===== src/rtl/disp_hex_demux_amisha.sv =====
// Recovers four hex digits and decimal points from a multiplexed, active-low 7-segment drive.
// Each digit must hold steady for STABLE_CYC samples before it is accepted into the frame.
module disp_hex_demux_amisha #(
    parameter int unsigned STABLE_CYC = 2
) (
    input  logic       clk_amisha,
    input  logic       reset_amisha,
    input  logic [3:0] an_amisha,
    input  logic [7:0] sseg_amisha,
    output logic [3:0] hex3_amisha,
    output logic [3:0] hex2_amisha,
    output logic [3:0] hex1_amisha,
    output logic [3:0] hex0_amisha,
    output logic [3:0] dp_out_amisha,
    output logic       frame_valid_amisha,
    output logic       seg_err_amisha
);

    localparam logic [3:0] CntMax   = 4'(STABLE_CYC - 1);
    localparam logic [3:0] CntMaxM1 = 4'(STABLE_CYC - 2);

    // Returns {ok, value}; ok=0 for any pattern outside the hex glyph set.
    function automatic logic [4:0] seg_decode(input logic [6:0] seg);
        logic [4:0] res;
        unique case (seg)
            7'b0000001: res = 5'h10;
            7'b1001111: res = 5'h11;
            7'b0010010: res = 5'h12;
            7'b0000110: res = 5'h13;
            7'b1001100: res = 5'h14;
            7'b0100100: res = 5'h15;
            7'b0100000: res = 5'h16;
            7'b0001111: res = 5'h17;
            7'b0000000: res = 5'h18;
            7'b0000100: res = 5'h19;
            7'b0001000: res = 5'h1A;
            7'b1100000: res = 5'h1B;
            7'b0110001: res = 5'h1C;
            7'b1000010: res = 5'h1D;
            7'b0110000: res = 5'h1E;
            7'b0111000: res = 5'h1F;
            default:    res = 5'h00;
        endcase
        return res;
    endfunction

    logic [3:0] r_an_prev;
    logic [7:0] r_sseg_prev;
    logic [3:0] r_cnt;
    logic [3:0] r_stage [4];
    logic [3:0] r_stage_dp;
    logic [3:0] r_seen;
    logic [3:0] r_hex [4];
    logic [3:0] r_dp_out;
    logic       r_frame_valid;
    logic       r_seg_err;

    logic       w_an_valid;
    logic [1:0] w_idx;
    logic       w_match;
    logic [3:0] w_cnt_d;
    logic       w_stable_hit;
    logic [4:0] w_dec;
    logic       w_commit;
    logic       w_bad;
    logic [3:0] w_sel;
    logic [3:0] w_seen_nxt;
    logic       w_frame_done;
    logic [3:0] w_stage_nxt [4];
    logic [3:0] w_stage_dp_nxt;

    always_comb begin
        w_an_valid = 1'b1;
        w_idx      = 2'd0;
        unique case (an_amisha)
            4'b1110: w_idx = 2'd0;
            4'b1101: w_idx = 2'd1;
            4'b1011: w_idx = 2'd2;
            4'b0111: w_idx = 2'd3;
            default: w_an_valid = 1'b0;
        endcase
    end

    assign w_match = w_an_valid && (an_amisha == r_an_prev) && (sseg_amisha == r_sseg_prev);

    always_comb begin
        w_cnt_d = 4'd0;
        if (w_match) begin
            w_cnt_d = (r_cnt == CntMax) ? CntMax : r_cnt + 4'd1;
        end
    end

    // With a single-sample window every valid sample is a fresh acceptance.
    assign w_stable_hit = (STABLE_CYC == 1) ? w_an_valid : (w_match && (r_cnt == CntMaxM1));

    assign w_dec        = seg_decode(sseg_amisha[6:0]);
    assign w_commit     = w_stable_hit && w_dec[4];
    assign w_bad        = w_stable_hit && !w_dec[4];
    assign w_sel        = 4'b0001 << w_idx;
    assign w_seen_nxt   = w_commit ? (r_seen | w_sel) : r_seen;
    assign w_frame_done = w_commit && (w_seen_nxt == 4'b1111);

    always_comb begin
        for (int i = 0; i < 4; i++) begin
            w_stage_nxt[i] = r_stage[i];
        end
        w_stage_dp_nxt = r_stage_dp;
        if (w_commit) begin
            w_stage_nxt[w_idx]    = w_dec[3:0];
            w_stage_dp_nxt[w_idx] = ~sseg_amisha[7];
        end
    end

    always_ff @(posedge clk_amisha) begin
        if (reset_amisha) begin
            r_an_prev     <= 4'b1111;
            r_sseg_prev   <= 8'hFF;
            r_cnt         <= 4'd0;
            r_stage_dp    <= 4'd0;
            r_seen        <= 4'd0;
            r_dp_out      <= 4'd0;
            r_frame_valid <= 1'b0;
            r_seg_err     <= 1'b0;
            for (int i = 0; i < 4; i++) begin
                r_stage[i] <= 4'd0;
                r_hex[i]   <= 4'd0;
            end
        end else begin
            r_an_prev     <= an_amisha;
            r_sseg_prev   <= sseg_amisha;
            r_cnt         <= w_cnt_d;
            r_stage_dp    <= w_stage_dp_nxt;
            r_frame_valid <= w_frame_done;
            if (w_bad) begin
                r_seg_err <= 1'b1;
            end
            for (int i = 0; i < 4; i++) begin
                r_stage[i] <= w_stage_nxt[i];
            end
            if (w_frame_done) begin
                r_seen   <= 4'd0;
                r_dp_out <= w_stage_dp_nxt;
                for (int i = 0; i < 4; i++) begin
                    r_hex[i] <= w_stage_nxt[i];
                end
            end else begin
                r_seen <= w_seen_nxt;
            end
        end
    end

    assign hex0_amisha        = r_hex[0];
    assign hex1_amisha        = r_hex[1];
    assign hex2_amisha        = r_hex[2];
    assign hex3_amisha        = r_hex[3];
    assign dp_out_amisha      = r_dp_out;
    assign frame_valid_amisha = r_frame_valid;
    assign seg_err_amisha     = r_seg_err;

endmodule

===== config.mk =====
export PLATFORM = ihp-sg13g2
export DESIGN_NAME = disp_hex_demux_amisha
export DESIGN_NICKNAME = d
export VERILOG_FILES = /design/src/rtl/disp_hex_demux_amisha.sv
export SDC_FILE = /design/constraint.sdc
export NUM_CORES = 1
export LEC_CHECK = 0
export BUFFER_PORTS_ARGS = -buffer_cell sg13g2_buf_2
export CAP_MARGIN = 20
export CORE_AREA = 20 20 126 129
export CTS_CLUSTER_SIZE = 8
export DETAILED_ROUTE_END_ITERATION = 16
export DIE_AREA = 0 0 146 149
export GPL_ROUTABILITY_DRIVEN = 1
export PLACE_DENSITY = 0.77
export SYNTH_ARGS = -nofsm -noshare
export SYNTH_HDL_FRONTEND = slang
export SYNTH_SLANG_ARGS = --single-unit

===== constraint.sdc =====
create_clock -name clk_amisha -period 1.7 [get_ports clk_amisha]
set_input_delay 0.34 -clock clk_amisha [delete_from_list [all_inputs] [get_ports clk_amisha]]
set_output_delay 0.34 -clock clk_amisha [all_outputs]
set_load 0.02 [all_outputs]

==> out/qor.yml, run 1 <==
status:
  outcome: "complete, but fails checks"
  violated_checks: "max-fanout violations"
worst_setup_path:
  path_max_fanout: 5
  worst-endpoint-arrival_ns: 1.74
  wp_data_required_ns: 1.89
  timing.critical_path.to_type: "flop"
  timing.critical_path.cells: "buf_2 > buf_1 > nor2b_1 > a22oi_1 > o21ai_1 > nor4_2 > buf_1 > or3_1 > mux2_1 > o21ai_1"
  crit_path_start_kind: "input port"
  slowest_delay_ns: 0.26
  critical-path-slowest-cell: "sg13g2_nor4_2"
  setup.worst_path.class: "input port to flop"
clock_network:
  htree_num_levels: 4
  clockBufferDepth: 2
  cts_num_sinks: 62
  cts_buffers: 17
  hold_buffers: 0
  clkLatencyLatePin_ns: 0.33
  tritoncts: "done"
  clk_pin_slew_worst_paths_ns: 0.03
  clock_tree.root_cell: "sg13g2_buf_4"
  cts_resized: 0
  post-cts-setup-buffers: 0
sta:
  hold_slack_ns: 0.168
  achievable-frequency_mhz: 646
  slew_headroom: 0.903
  finalSetupTns_ns: 0
  grt_setup_unrepaired: "no"
  finalSetupViolations: 0
  hold_viol_final: 0
  post-route-period-util: 0.910
  clock_skew_ns: 0.00269
  fanout_violations: 1
  maxSlewViolCount: 0
  timing_worst_slew_pin_value_ns: 0.243
  finalCriticalPeriod_ns: 1.55
place:
  numPortBuffers: 35
  dp.cells: 479
  dp_hpwl_um: 8830
  gpl.final_weighted_congestion: 0.501
min_path:
  hold_path_class: "input port to flop"
grt:
  first_global_vias: 2767
  grt_use_total: 0.0729
  grt-ovfl-total: 0
  grt_antenna_before_repair: 0
  first_pass_grt_wire_length_um: 17600
  grt_max_degree: 17
yosys:
  synth_ff_type: "sg13g2_dfrbpq_1"
  syn_area_um2: 5820
  yosysTopAreaCell: "sg13g2_dfrbpq_1"
  synth.top_cell.area_share: 0.522
  synth-seq-area-share: 0.522
  synth_warnings: 1
  ys_ff_latch: 62
  average_cell_area_after_synthesis_um2: 17.7
  synth_top_cells_by_area: "sg13g2_dfrbpq_1 52%, sg13g2_mux2_1 5.6%, sg13g2_nor2_1 4.5%"
  yosys.cell_types.count: 34
  gate_count_post_synth: 329
route:
  ant_nets: 0
  drt_pre_antenna_iters: 4
  detail_route.iter0.violations: 125
  vias: 2793
  post_drt_wl_per_cell_um: 22.3
  routed_via_density: 5.61
  postRouteWirelength_um: 11100
  drcViolationCount: 0
floorplan:
  floorplan.io_pins: 36
  taps: 0
  placement_rows: 28
  initial_utilization: 0.520
  die_width_um: 146
  core_area_um2: 11200
  dieHeight_um: 149
  dieArea_um2: 21800
run:
  max_cap_violations: 0
finish:
  synthToLayoutAreaGrowth_pct: 27.0
  diode_count: 0
  fraction_of_final_layout_cells_with_drive_strength_greater_than_1: 0.163
  fin_cells: 498
  layout.nets: 512
pwr:
  cellPowerDensity_nw_per_um2: 440
  power_leakage_nw: 276
  worst_ir_drop_vdd_uv: 6150
-- final cells by class --
cell class              count  area, µm²
fillers                   569       3790
flip-flops and latches     62       3040
multi-input cells         219       2360
repair buffers            110        994
tie cells                  62        450
clock buffers              17        392
inverters                  26        142
clock inverters             2       10.9
-- where the power goes --
part / internal [mW] / switching [mW] / total (mW)
Clock: 0.710 / 0.392 / 1.10
Combinational: 0.0693 / 0.109 / 0.179
Sequential: 1.97 / 0.00361 / 1.97
-- layout by cell type, fill, tap and decap left out, types with 18 or more instances in the layout --
cell,netlist,final
sg13g2_dfrbpq_1,62,62
sg13g2_tiehi,1,62
sg13g2_buf_1,9,59
sg13g2_buf_2,3,42
sg13g2_nor2_1,36,36
sg13g2_inv_1,26,28
sg13g2_o21ai_1,27,27
sg13g2_nand3_1,22,22
sg13g2_buf_8,5,22
sg13g2_mux2_1,18,18
-- synthesized netlist by cell type (9+ instances only) --
cell and n:
sg13g2_mux2_1 18, sg13g2_or2_1 10, sg13g2_inv_1 26, sg13g2_dfrbpq_1 62, sg13g2_nand3_1 22, sg13g2_buf_1 9
sg13g2_a21oi_1 14, sg13g2_nand2_1 13, sg13g2_o21ai_1 27, sg13g2_nor2_1 36, sg13g2_xnor2_1 13, sg13g2_nand4_1 9
-- worst paths after layout --
kind	startpoint	to	slack, ns	depth (start not counted)
worst min register to register	seg_err_amisha$_SDFFE_PP0P_	seg_err_amisha$_SDFFE_PP0P_	0.29	2
worst max-delay path	sseg_amisha[6]	r_hex[2][2]$_SDFFCE_PN0P_	0.15	10
worst min-delay path	reset_amisha	seg_err_amisha$_SDFFE_PP0P_	0.17	2
worst max register to register	r_an_prev[3]$_SDFF_PP1_	r_hex[1][3]$_SDFFCE_PN0P_	0.18	7
-- registers in the layout (all words and copies together) (netlist names) --
name	count
r_stage	16
dp_out_amisha	4
r_stage_dp	4
r_hex	16
r_seen	4
frame_valid_amisha	1
seg_err_amisha	1
r_sseg_prev	8
r_an_prev	4
r_cnt	4
-- cell families (layout without fill, tap and decap cells) --
logic type      Yosys count  in the layout  share of synthesized area
compound gates           51             51                     0.0839
xor+xnor                 18             18                     0.0449
buf+inv                  47            155                     0.0705
flops                    62             62                      0.522
mux                      18             18                     0.0561
other cells               1             62                    0.00125
simple gates            132            132                      0.221
-- stage by stage --
| stage | power [mW] | util | worst slack (ns) | instance area (µm²) |
|---|---|---|---|---|
| finish | 3.25 | 0.661 | 0.152 | 7390 |
| global route | 3.34 | 0.661 | 0.0460 | 7390 |
| CTS | 3.27 | 0.661 | 0.172 | 7390 |
| detailed placement | 2.16 | 0.625 | -0.173 | 6990 |
| global placement | 2.16 | 0.625 | -0.0955 | 6990 |
| floorplan | 2.10 | - | 0.00127 | 6300 |
-- routing by layer --
layer   vias to the layer above  routed length (µm)  GRT usage
Metal2                     1261                6260      0.208
Metal5                        -                   0          0
Metal1                     1450                   -          -
Metal4                        0                 454          0
Metal3                       82                4390     0.0987
-- critical path, delay by kind of cell --
family	cells	cell delay, ns
buffers and inverters	3	0.34
AOI/OAI and AO/OA	3	0.32
and+or+nand+nor	3	0.52
muxes	1	0.22
(Power assumes the default switching activity.)
==> run 2: changes to the inputs <==
--- a/config.mk
+++ b/config.mk
@@ -5,12 +5,12 @@
 export SDC_FILE = /design/constraint.sdc
 export NUM_CORES = 1
 export LEC_CHECK = 0
-export BUFFER_PORTS_ARGS = -buffer_cell sg13g2_buf_2
+export BUFFER_PORTS_ARGS = -buffer_cell sg13g2_buf_1
 export CAP_MARGIN = 20
-export CORE_AREA = 20 20 126 129
+export CORE_AREA = 18 18 124 127
 export CTS_CLUSTER_SIZE = 8
 export DETAILED_ROUTE_END_ITERATION = 16
-export DIE_AREA = 0 0 146 149
+export DIE_AREA = 0 0 142 145
 export GPL_ROUTABILITY_DRIVEN = 1
 export PLACE_DENSITY = 0.77
 export SYNTH_ARGS = -nofsm -noshare
==> run 2 against run 1 <==
The flow still finishes with violations (max-fanout violations). Non-clock buffer count grew 8. Largest power group unchanged. Worst hold slack gained 0.12 ns. Sequential share of layout area grew 0.051 points. Flip-flop and latch count is the same. Highest routed layer unchanged.
==> out/qor.yml, run 2 (synthesized netlist as in run 1, its figures left out) <==
status:
  outcome: "complete, but fails checks"
  violated_checks: "max-fanout violations"
pwr:
  clkPwrFrac: 0.340  # about the same
  worst_ir_drop_vdd_uv: 8920  # +45%
  power_mw: 3.25  # about the same
  switching_share: 0.155  # -0.000162
  switching_power_uw: 504  # about the same
  power_leakage_nw: 274  # -0.85%
  seq_power_share: 0.606  # about the same
  cellPowerDensity_nw_per_um2: 441  # +0.18%
  power.combinational.fraction: 0.055  # about the same
  intPower_mw: 2.75  # about the same
route:
  drt_pre_antenna_iters: 5  # +1
  post_drt_wl_per_cell_um: 20.7  # -7.1%
  postRouteWirelength_um: 10500  # -5.6%
  detail_route.iter0.violations: 205  # +64%
  drt-metal2-wl_um: 5750  # -8.1%
  routed_via_density: 5.47  # -2.4%
  wl_metal4_um: 480  # +5.7%
  ant_nets: 0  # unchanged
  drcViolationCount: 0  # unchanged
  metal3_length_um: 4250  # -3.3%
  vias: 2769  # -0.86%
clock_network:
  clk_pin_slew_worst_paths_ns: 0.03  # about the same
  post-cts-setup-buffers: 0  # unchanged
  htree_num_levels: 4  # unchanged
  clkLatencyLatePin_ns: 0.33  # about the same
  clock_tree.root_cell: "sg13g2_buf_4"
  cts_resized: 0  # unchanged
  clockBufferDepth: 2  # unchanged
  hold_buffers: 0  # unchanged
  tritoncts: "done"
  cts_num_sinks: 62  # unchanged
  cts_buffers: 17  # unchanged
finish:
  largest_registers: "r_hex (16), r_stage (16), r_sseg_prev (8)"
  layout.nets: 520  # +1.6%
  final.fill_count: 575  # +1.1%
  synthToLayoutAreaGrowth_pct: 26.9
  diode_count: 0  # unchanged
  final_cell_area_um2: 7380  # -0.12%
  fraction_of_final_layout_cells_with_drive_strength_greater_than_1: 0.0929  # -0.0698
  highest_count_cells_in_the_layout_ignoring_fill_and_taps: "101 x sg13g2_buf_1, 62 x sg13g2_dfrbpq_1, 62 x sg13g2_tiehi"
  most_common_cell_after_layout_fill_and_taps_aside: "sg13g2_buf_1"
grt:
  first_global_vias: 2818  # +1.8%
  grt_antenna_before_repair: 0  # unchanged
  grt_use_total: 0.0751  # +0.00226
  first_pass_grt_wire_length_um: 17500  # -0.32%
  grt_max_degree: 17  # unchanged
  grt-ovfl-total: 0  # unchanged
worst_setup_path:
  path_max_fanout: 6  # +1
  wp_data_required_ns: 1.90  # about the same
  crit_path_start_kind: "flop"
  slowest_delay_ns: 0.28  # +0.02 ns
  reg2reg_setup_slack_ns: 0.14  # -0.04 ns
  reg2reg_depth: 7  # unchanged
  worst-endpoint-arrival_ns: 1.75  # about the same
  timing.critical_path.cells: "xnor2_1 > nand4_1 > or2_1 > or4_1 > or3_1 > mux2_1 > o21ai_1"
  setup.worst_path.class: "flop to flop"
  critical-path-slowest-cell: "sg13g2_or3_1"
  timing.critical_path.to_type: "flop"
  worst_r2r_endpoint: "r_hex[1][1]$_SDFFCE_PN0P_"
  worstReg2RegStart: "r_an_prev[2]$_SDFF_PP1_"
min_path:
  hold_path_class: "input port to flop"
  hold_path_end: "r_an_prev[0]$_SDFF_PP1_"
  hp-start: "an_amisha[0]"
  hold_crit_depth: 2  # unchanged
sta:
  maxSlewViolCount: 0  # unchanged
  achievable-frequency_mhz: 643  # -0.56%
  final.setup.worst_slack_ns: 0.144  # -0.00866 ns
  timing_worst_slew_pin_value_ns: 0.227  # -0.0161 ns
  clock_skew_ns: 0.00480  # +0.00211 ns
  grt_setup_unrepaired: "no"
  hold_viol_final: 0  # unchanged
  slew_headroom: 0.910  # +0.00644
  finalSetupViolations: 0  # unchanged
  finalSetupTns_ns: 0  # unchanged
  post-route-period-util: 0.915  # +0.00510
  fanout_violations: 1  # unchanged
  finalCriticalPeriod_ns: 1.56  # +0.00866 ns
  hold_slack_ns: 0.291  # +0.122 ns
floorplan:
  die_width_um: 142  # -2.7%
  core_area_um2: 11200  # unchanged
  taps: 0  # unchanged
  dieHeight_um: 145  # -2.7%
  placement_rows: 28  # unchanged
  floorplan.io_pins: 36  # unchanged
  dieArea_um2: 20600  # -5.4%
  initial_utilization: 0.520  # unchanged
place:
  numPortBuffers: 35  # unchanged
  post-place-ws_ns: -0.147  # +0.0261 ns
  detailed_place.area_um2: 6980  # -0.13%
  dp_hpwl_um: 8320  # -5.8%
  gpl.final_weighted_congestion: 0.471  # -6.1%
run:
  max_cap_violations: 0  # unchanged
==> run 2: layout make-up <==
cell class                 count  area (µm²)  area share
clock inverter                 2        10.9     0.00148
inverter                      26         142      0.0192
tie                           62         450      0.0610
clock buffer                  17         392      0.0531
multi-input combinational    219        2360       0.320
sequential                    62        3040       0.412
timing repair buffer         118         985       0.134
==> run 2: how the worst max path moves through the flow <==
stage,start,to,slack (ns),depth (start not counted)
4_1_cts,r_an_prev[2]$_SDFF_PP1_,r_hex[1][1]$_SDFFCE_PN0P_,0.16,7
3_3_place_gp,sseg_amisha[5],r_hex[1][2]$_SDFFCE_PN0P_,-0.11,9
2_1_floorplan,sseg_amisha[6],r_hex[3][0]$_SDFFCE_PN0P_,0.001,8
5_1_grt,r_an_prev[2]$_SDFF_PP1_,r_hex[1][1]$_SDFFCE_PN0P_,0.01,7
6_report,r_an_prev[2]$_SDFF_PP1_,r_hex[1][1]$_SDFFCE_PN0P_,0.14,7
3_5_place_dp,sseg_amisha[5],r_hex[1][2]$_SDFFCE_PN0P_,-0.15,9
==> run 2: worst max-delay path: cells and delay by family (launching register included) <==
family          cells  cell delay [ns]
simple gates        4             0.84
flops               1             0.18
mux                 1             0.18
xor+xnor            1             0.12
compound gates      1             0.10
==> run 2: metal layers <==
layer / GRT usage / up-vias / part of all wire
Metal5: 0 / - / 0
Metal4: 0.000220 / 0 / 0.046
Metal3: 0.108 / 98 / 0.41
Metal2: 0.203 / 1205 / 0.55
Metal1: - / 1466 / -
==> run 2: through the flow <==
stage | cells | utilization
after floorplan | 390 | -
after global routing | 506 | 0.660
after CTS | 506 | 0.660
after global placement | 487 | 0.624
after detailed placement | 487 | 0.624
final | 506 | 0.660
==> run 2: power by group through the flow <==
stage          sequential [mW]  clock [mW]  combinational [mW]
3_3_place_gp              1.99           0               0.170
6_report                  1.97        1.10               0.179
3_5_place_dp              1.99           0               0.176
5_1_grt                   1.97        1.20               0.201
4_1_cts                   1.97        1.13               0.176
2_1_floorplan             1.99           0               0.116
==> run 3: changes to the inputs <==
--- a/config.mk
+++ b/config.mk
@@ -12,7 +12,7 @@
 export DETAILED_ROUTE_END_ITERATION = 16
 export DIE_AREA = 0 0 142 145
 export GPL_ROUTABILITY_DRIVEN = 1
-export PLACE_DENSITY = 0.77
+export PLACE_DENSITY = 0.86
 export SYNTH_ARGS = -nofsm -noshare
 export SYNTH_HDL_FRONTEND = slang
 export SYNTH_SLANG_ARGS = --single-unit
==> run 3 against run 2 <==
The flow still finishes with violations (max-fanout violations). Total power is essentially flat. Sequential share of layout area rose by 0.41 points. Critical endpoint is now dp_out_amisha[3]$_SDFFE_PP0P_. Worst setup slack worse by 0.060 ns. Worst hold slack got worse by 0.046 ns. Core utilization is 0.65 points lower. Highest routed layer unchanged. Clock skew barely moved.
==> out/qor.yml, run 3 (synthesized netlist as in run 1, its figures left out) <==
floorplan:
  taps: 0  # unchanged
  dieHeight_um: 145  # unchanged
  core_area_um2: 11200  # unchanged
  floorplan.io_pins: 36  # unchanged
  placement_rows: 28  # unchanged
  dieArea_um2: 20600  # unchanged
  initial_utilization: 0.520  # unchanged
  die_width_um: 142  # unchanged
finish:
  fraction_of_final_layout_cells_with_drive_strength_greater_than_1: 0.0936  # +0.000740
  layout.nets: 516  # -0.77%
  largest_registers: "r_hex (16), r_stage (16), r_sseg_prev (8)"
  final_cell_area_um2: 7310  # -0.98%
  diode_count: 0  # unchanged
  fin_cells: 502  # -0.79%
  synthToLayoutAreaGrowth_pct: 25.6
  highest_count_cells_in_the_layout_ignoring_fill_and_taps: "97 x sg13g2_buf_1, 62 x sg13g2_dfrbpq_1, 62 x sg13g2_tiehi"
  most_common_cell_after_layout_fill_and_taps_aside: "sg13g2_buf_1"
clock_network:
  cts_resized: 0  # unchanged
  clk_pin_slew_worst_paths_ns: 0.03  # about the same
  tritoncts: "done"
  post-cts-setup-buffers: 0  # unchanged
  clock_tree.root_cell: "sg13g2_buf_4"
  htree_num_levels: 4  # unchanged
  clockBufferDepth: 2  # unchanged
  cts_num_sinks: 62  # unchanged
  clkLatencyLatePin_ns: 0.33  # about the same
  hold_buffers: 0  # unchanged
  cts_buffers: 17  # unchanged
grt:
  grt_use_total: 0.0785  # +0.00341
  first_pass_grt_wire_length_um: 18100  # +3.4%
  groute.layer.metal4.usage: 0.00351  # +0.00330
  global_route.peak_usage_layer: "Metal2"
  use_metal2: 0.220  # +0.0171
  first_global_vias: 2806  # -0.43%
  groute.layer.metal3.usage: 0.104  # -0.00399
  grt_antenna_before_repair: 0  # unchanged
  grt_max_degree: 17  # unchanged
  grt-ovfl-total: 0  # unchanged
sta:
  post-route-period-util: 0.951  # +0.0353
  maxSlewViolCount: 0  # unchanged
  slew_headroom: 0.900  # -0.00973
  finalCriticalPeriod_ns: 1.62  # +0.0600 ns
  hold_viol_final: 0  # unchanged
  final.setup.worst_slack_ns: 0.0838  # -0.0600 ns
  finalSetupViolations: 0  # unchanged
  timing_worst_slew_pin_value_ns: 0.251  # +0.0244 ns
  achievable-frequency_mhz: 619  # -3.7%
  clock_skew_ns: 0.00449  # -0.000310 ns
  hold_slack_ns: 0.245  # -0.0458 ns
  fanout_violations: 1  # unchanged
  grt_setup_unrepaired: "no"
worst_setup_path:
  crit_path_start_kind: "flop"
  critPathCapture: "dp_out_amisha[3]$_SDFFE_PP0P_"
  worst_r2r_endpoint: "dp_out_amisha[3]$_SDFFE_PP0P_"
  worst-endpoint-arrival_ns: 1.82  # +0.07 ns
  setup.worst_path.class: "flop to flop"
  setup.worst_path.start: "r_an_prev[3]$_SDFF_PP1_"
  timing.critical_path.to_type: "flop"
  reg2reg_depth: 8  # +1
  reg2reg_setup_slack_ns: 0.08  # -0.06 ns
  path_max_fanout: 5  # -1
  worstReg2RegStart: "r_an_prev[3]$_SDFF_PP1_"
  wp_data_required_ns: 1.90  # about the same
route:
  postRouteWirelength_um: 11000  # +4.8%
  post_drt_wl_per_cell_um: 21.9  # +5.7%
  drt-metal2-wl_um: 6200  # +7.8%
  ant_nets: 0  # unchanged
  wl_metal4_um: 599  # +25%
  detail_route.iter0.violations: 186  # -9.3%
  vias: 2815  # +1.7%
  drcViolationCount: 0  # unchanged
  metal3_length_um: 4190  # -1.5%
  drt_pre_antenna_iters: 4  # -1
  routed_via_density: 5.61  # +2.5%
status:
  outcome: "complete, but fails checks"
  violated_checks: "max-fanout violations"
run:
  max_cap_violations: 0  # unchanged
place:
  gpl.final_weighted_congestion: 0.472  # +0.38%
  post-place-ws_ns: -0.199  # -0.0520 ns
  detailed_place.area_um2: 6900  # -1.0%
  dp.cells: 483  # -0.82%
  dp_hpwl_um: 8690  # +4.5%
  numPortBuffers: 35  # unchanged
pwr:
  worst_ir_drop_vdd_uv: 4690  # -47%
  power_leakage_nw: 279  # +1.9%
  cellPowerDensity_nw_per_um2: 445  # +1.0%
min_path:
  hp-start: "reset_amisha"
  hold_crit_depth: 2  # unchanged
  hold_path_class: "input port to flop"
## run 3: cell count changes in the layout (fill, tap and decap cells not counted)
cell,before,now
sg13g2_buf_2,9,12
sg13g2_buf_8,22,19
sg13g2_buf_1,101,97
## run 3: layer usage
layer / vias to the layer above / share of wire
Metal5: - / 0
Metal4: 0 / 0.055
Metal3: 111 / 0.38
Metal2: 1246 / 0.56
Metal1: 1458 / -
## run 3: stage by stage
stage / TNS, ns / total power, mW / utilization
6_report: 0 / 3.25 / 0.654
5_1_grt: 0 / 3.36 / 0.654
4_1_cts: 0 / 3.27 / 0.654
3_5_place_dp: -6.14 / 2.16 / 0.618
3_3_place_gp: -2.51 / 2.15 / 0.618
2_1_floorplan: 0 / 2.10 / -
## run 3: worst min-delay path by stage
| stage | endpoint | slack, ns |
|---|---|---|
| 2_1_floorplan | r_seen[1]$_SDFF_PP0_ | 0.27 |
| 3_3_place_gp | r_hex[3][3]$_SDFFCE_PN0P_ | 0.28 |
| 3_5_place_dp | r_hex[0][1]$_SDFFCE_PN0P_ | 0.28 |
| 4_1_cts | r_stage[3][3]$_SDFF_PP0_ | 0.24 |
| 5_1_grt | r_sseg_prev[6]$_SDFF_PP1_ | 0.23 |
| 6_report | r_stage[3][3]$_SDFF_PP0_ | 0.24 |
## run 3: layout make-up
cell class | instances | area [µm²]
Timing Repair Buffer | 114 | 913
Multi-Input combinational cell | 219 | 2360
Inverter | 26 | 142
Sequential cell | 62 | 3040
Clock buffer | 17 | 392
Fill cell | 571 | 3870
Tie cell | 62 | 450
Clock inverter | 2 | 10.9
## run 3: critical path: stages (launching register included)
cell	delay, ns
sg13g2_dfrbpq_1	0.18
sg13g2_xnor2_1	0.13
sg13g2_nand4_1	0.14
sg13g2_or2_1	0.14
sg13g2_or4_1	0.27
sg13g2_nor3_2	0.19
sg13g2_buf_2	0.15
sg13g2_mux2_1	0.18
sg13g2_a21oi_1	0.09
## run 3: report_power, final
part	internal (mW)	switching (mW)	total [mW]
Sequential	1.97	0.00357	1.97
Combinational	0.0651	0.109	0.174
Clock	0.711	0.399	1.11
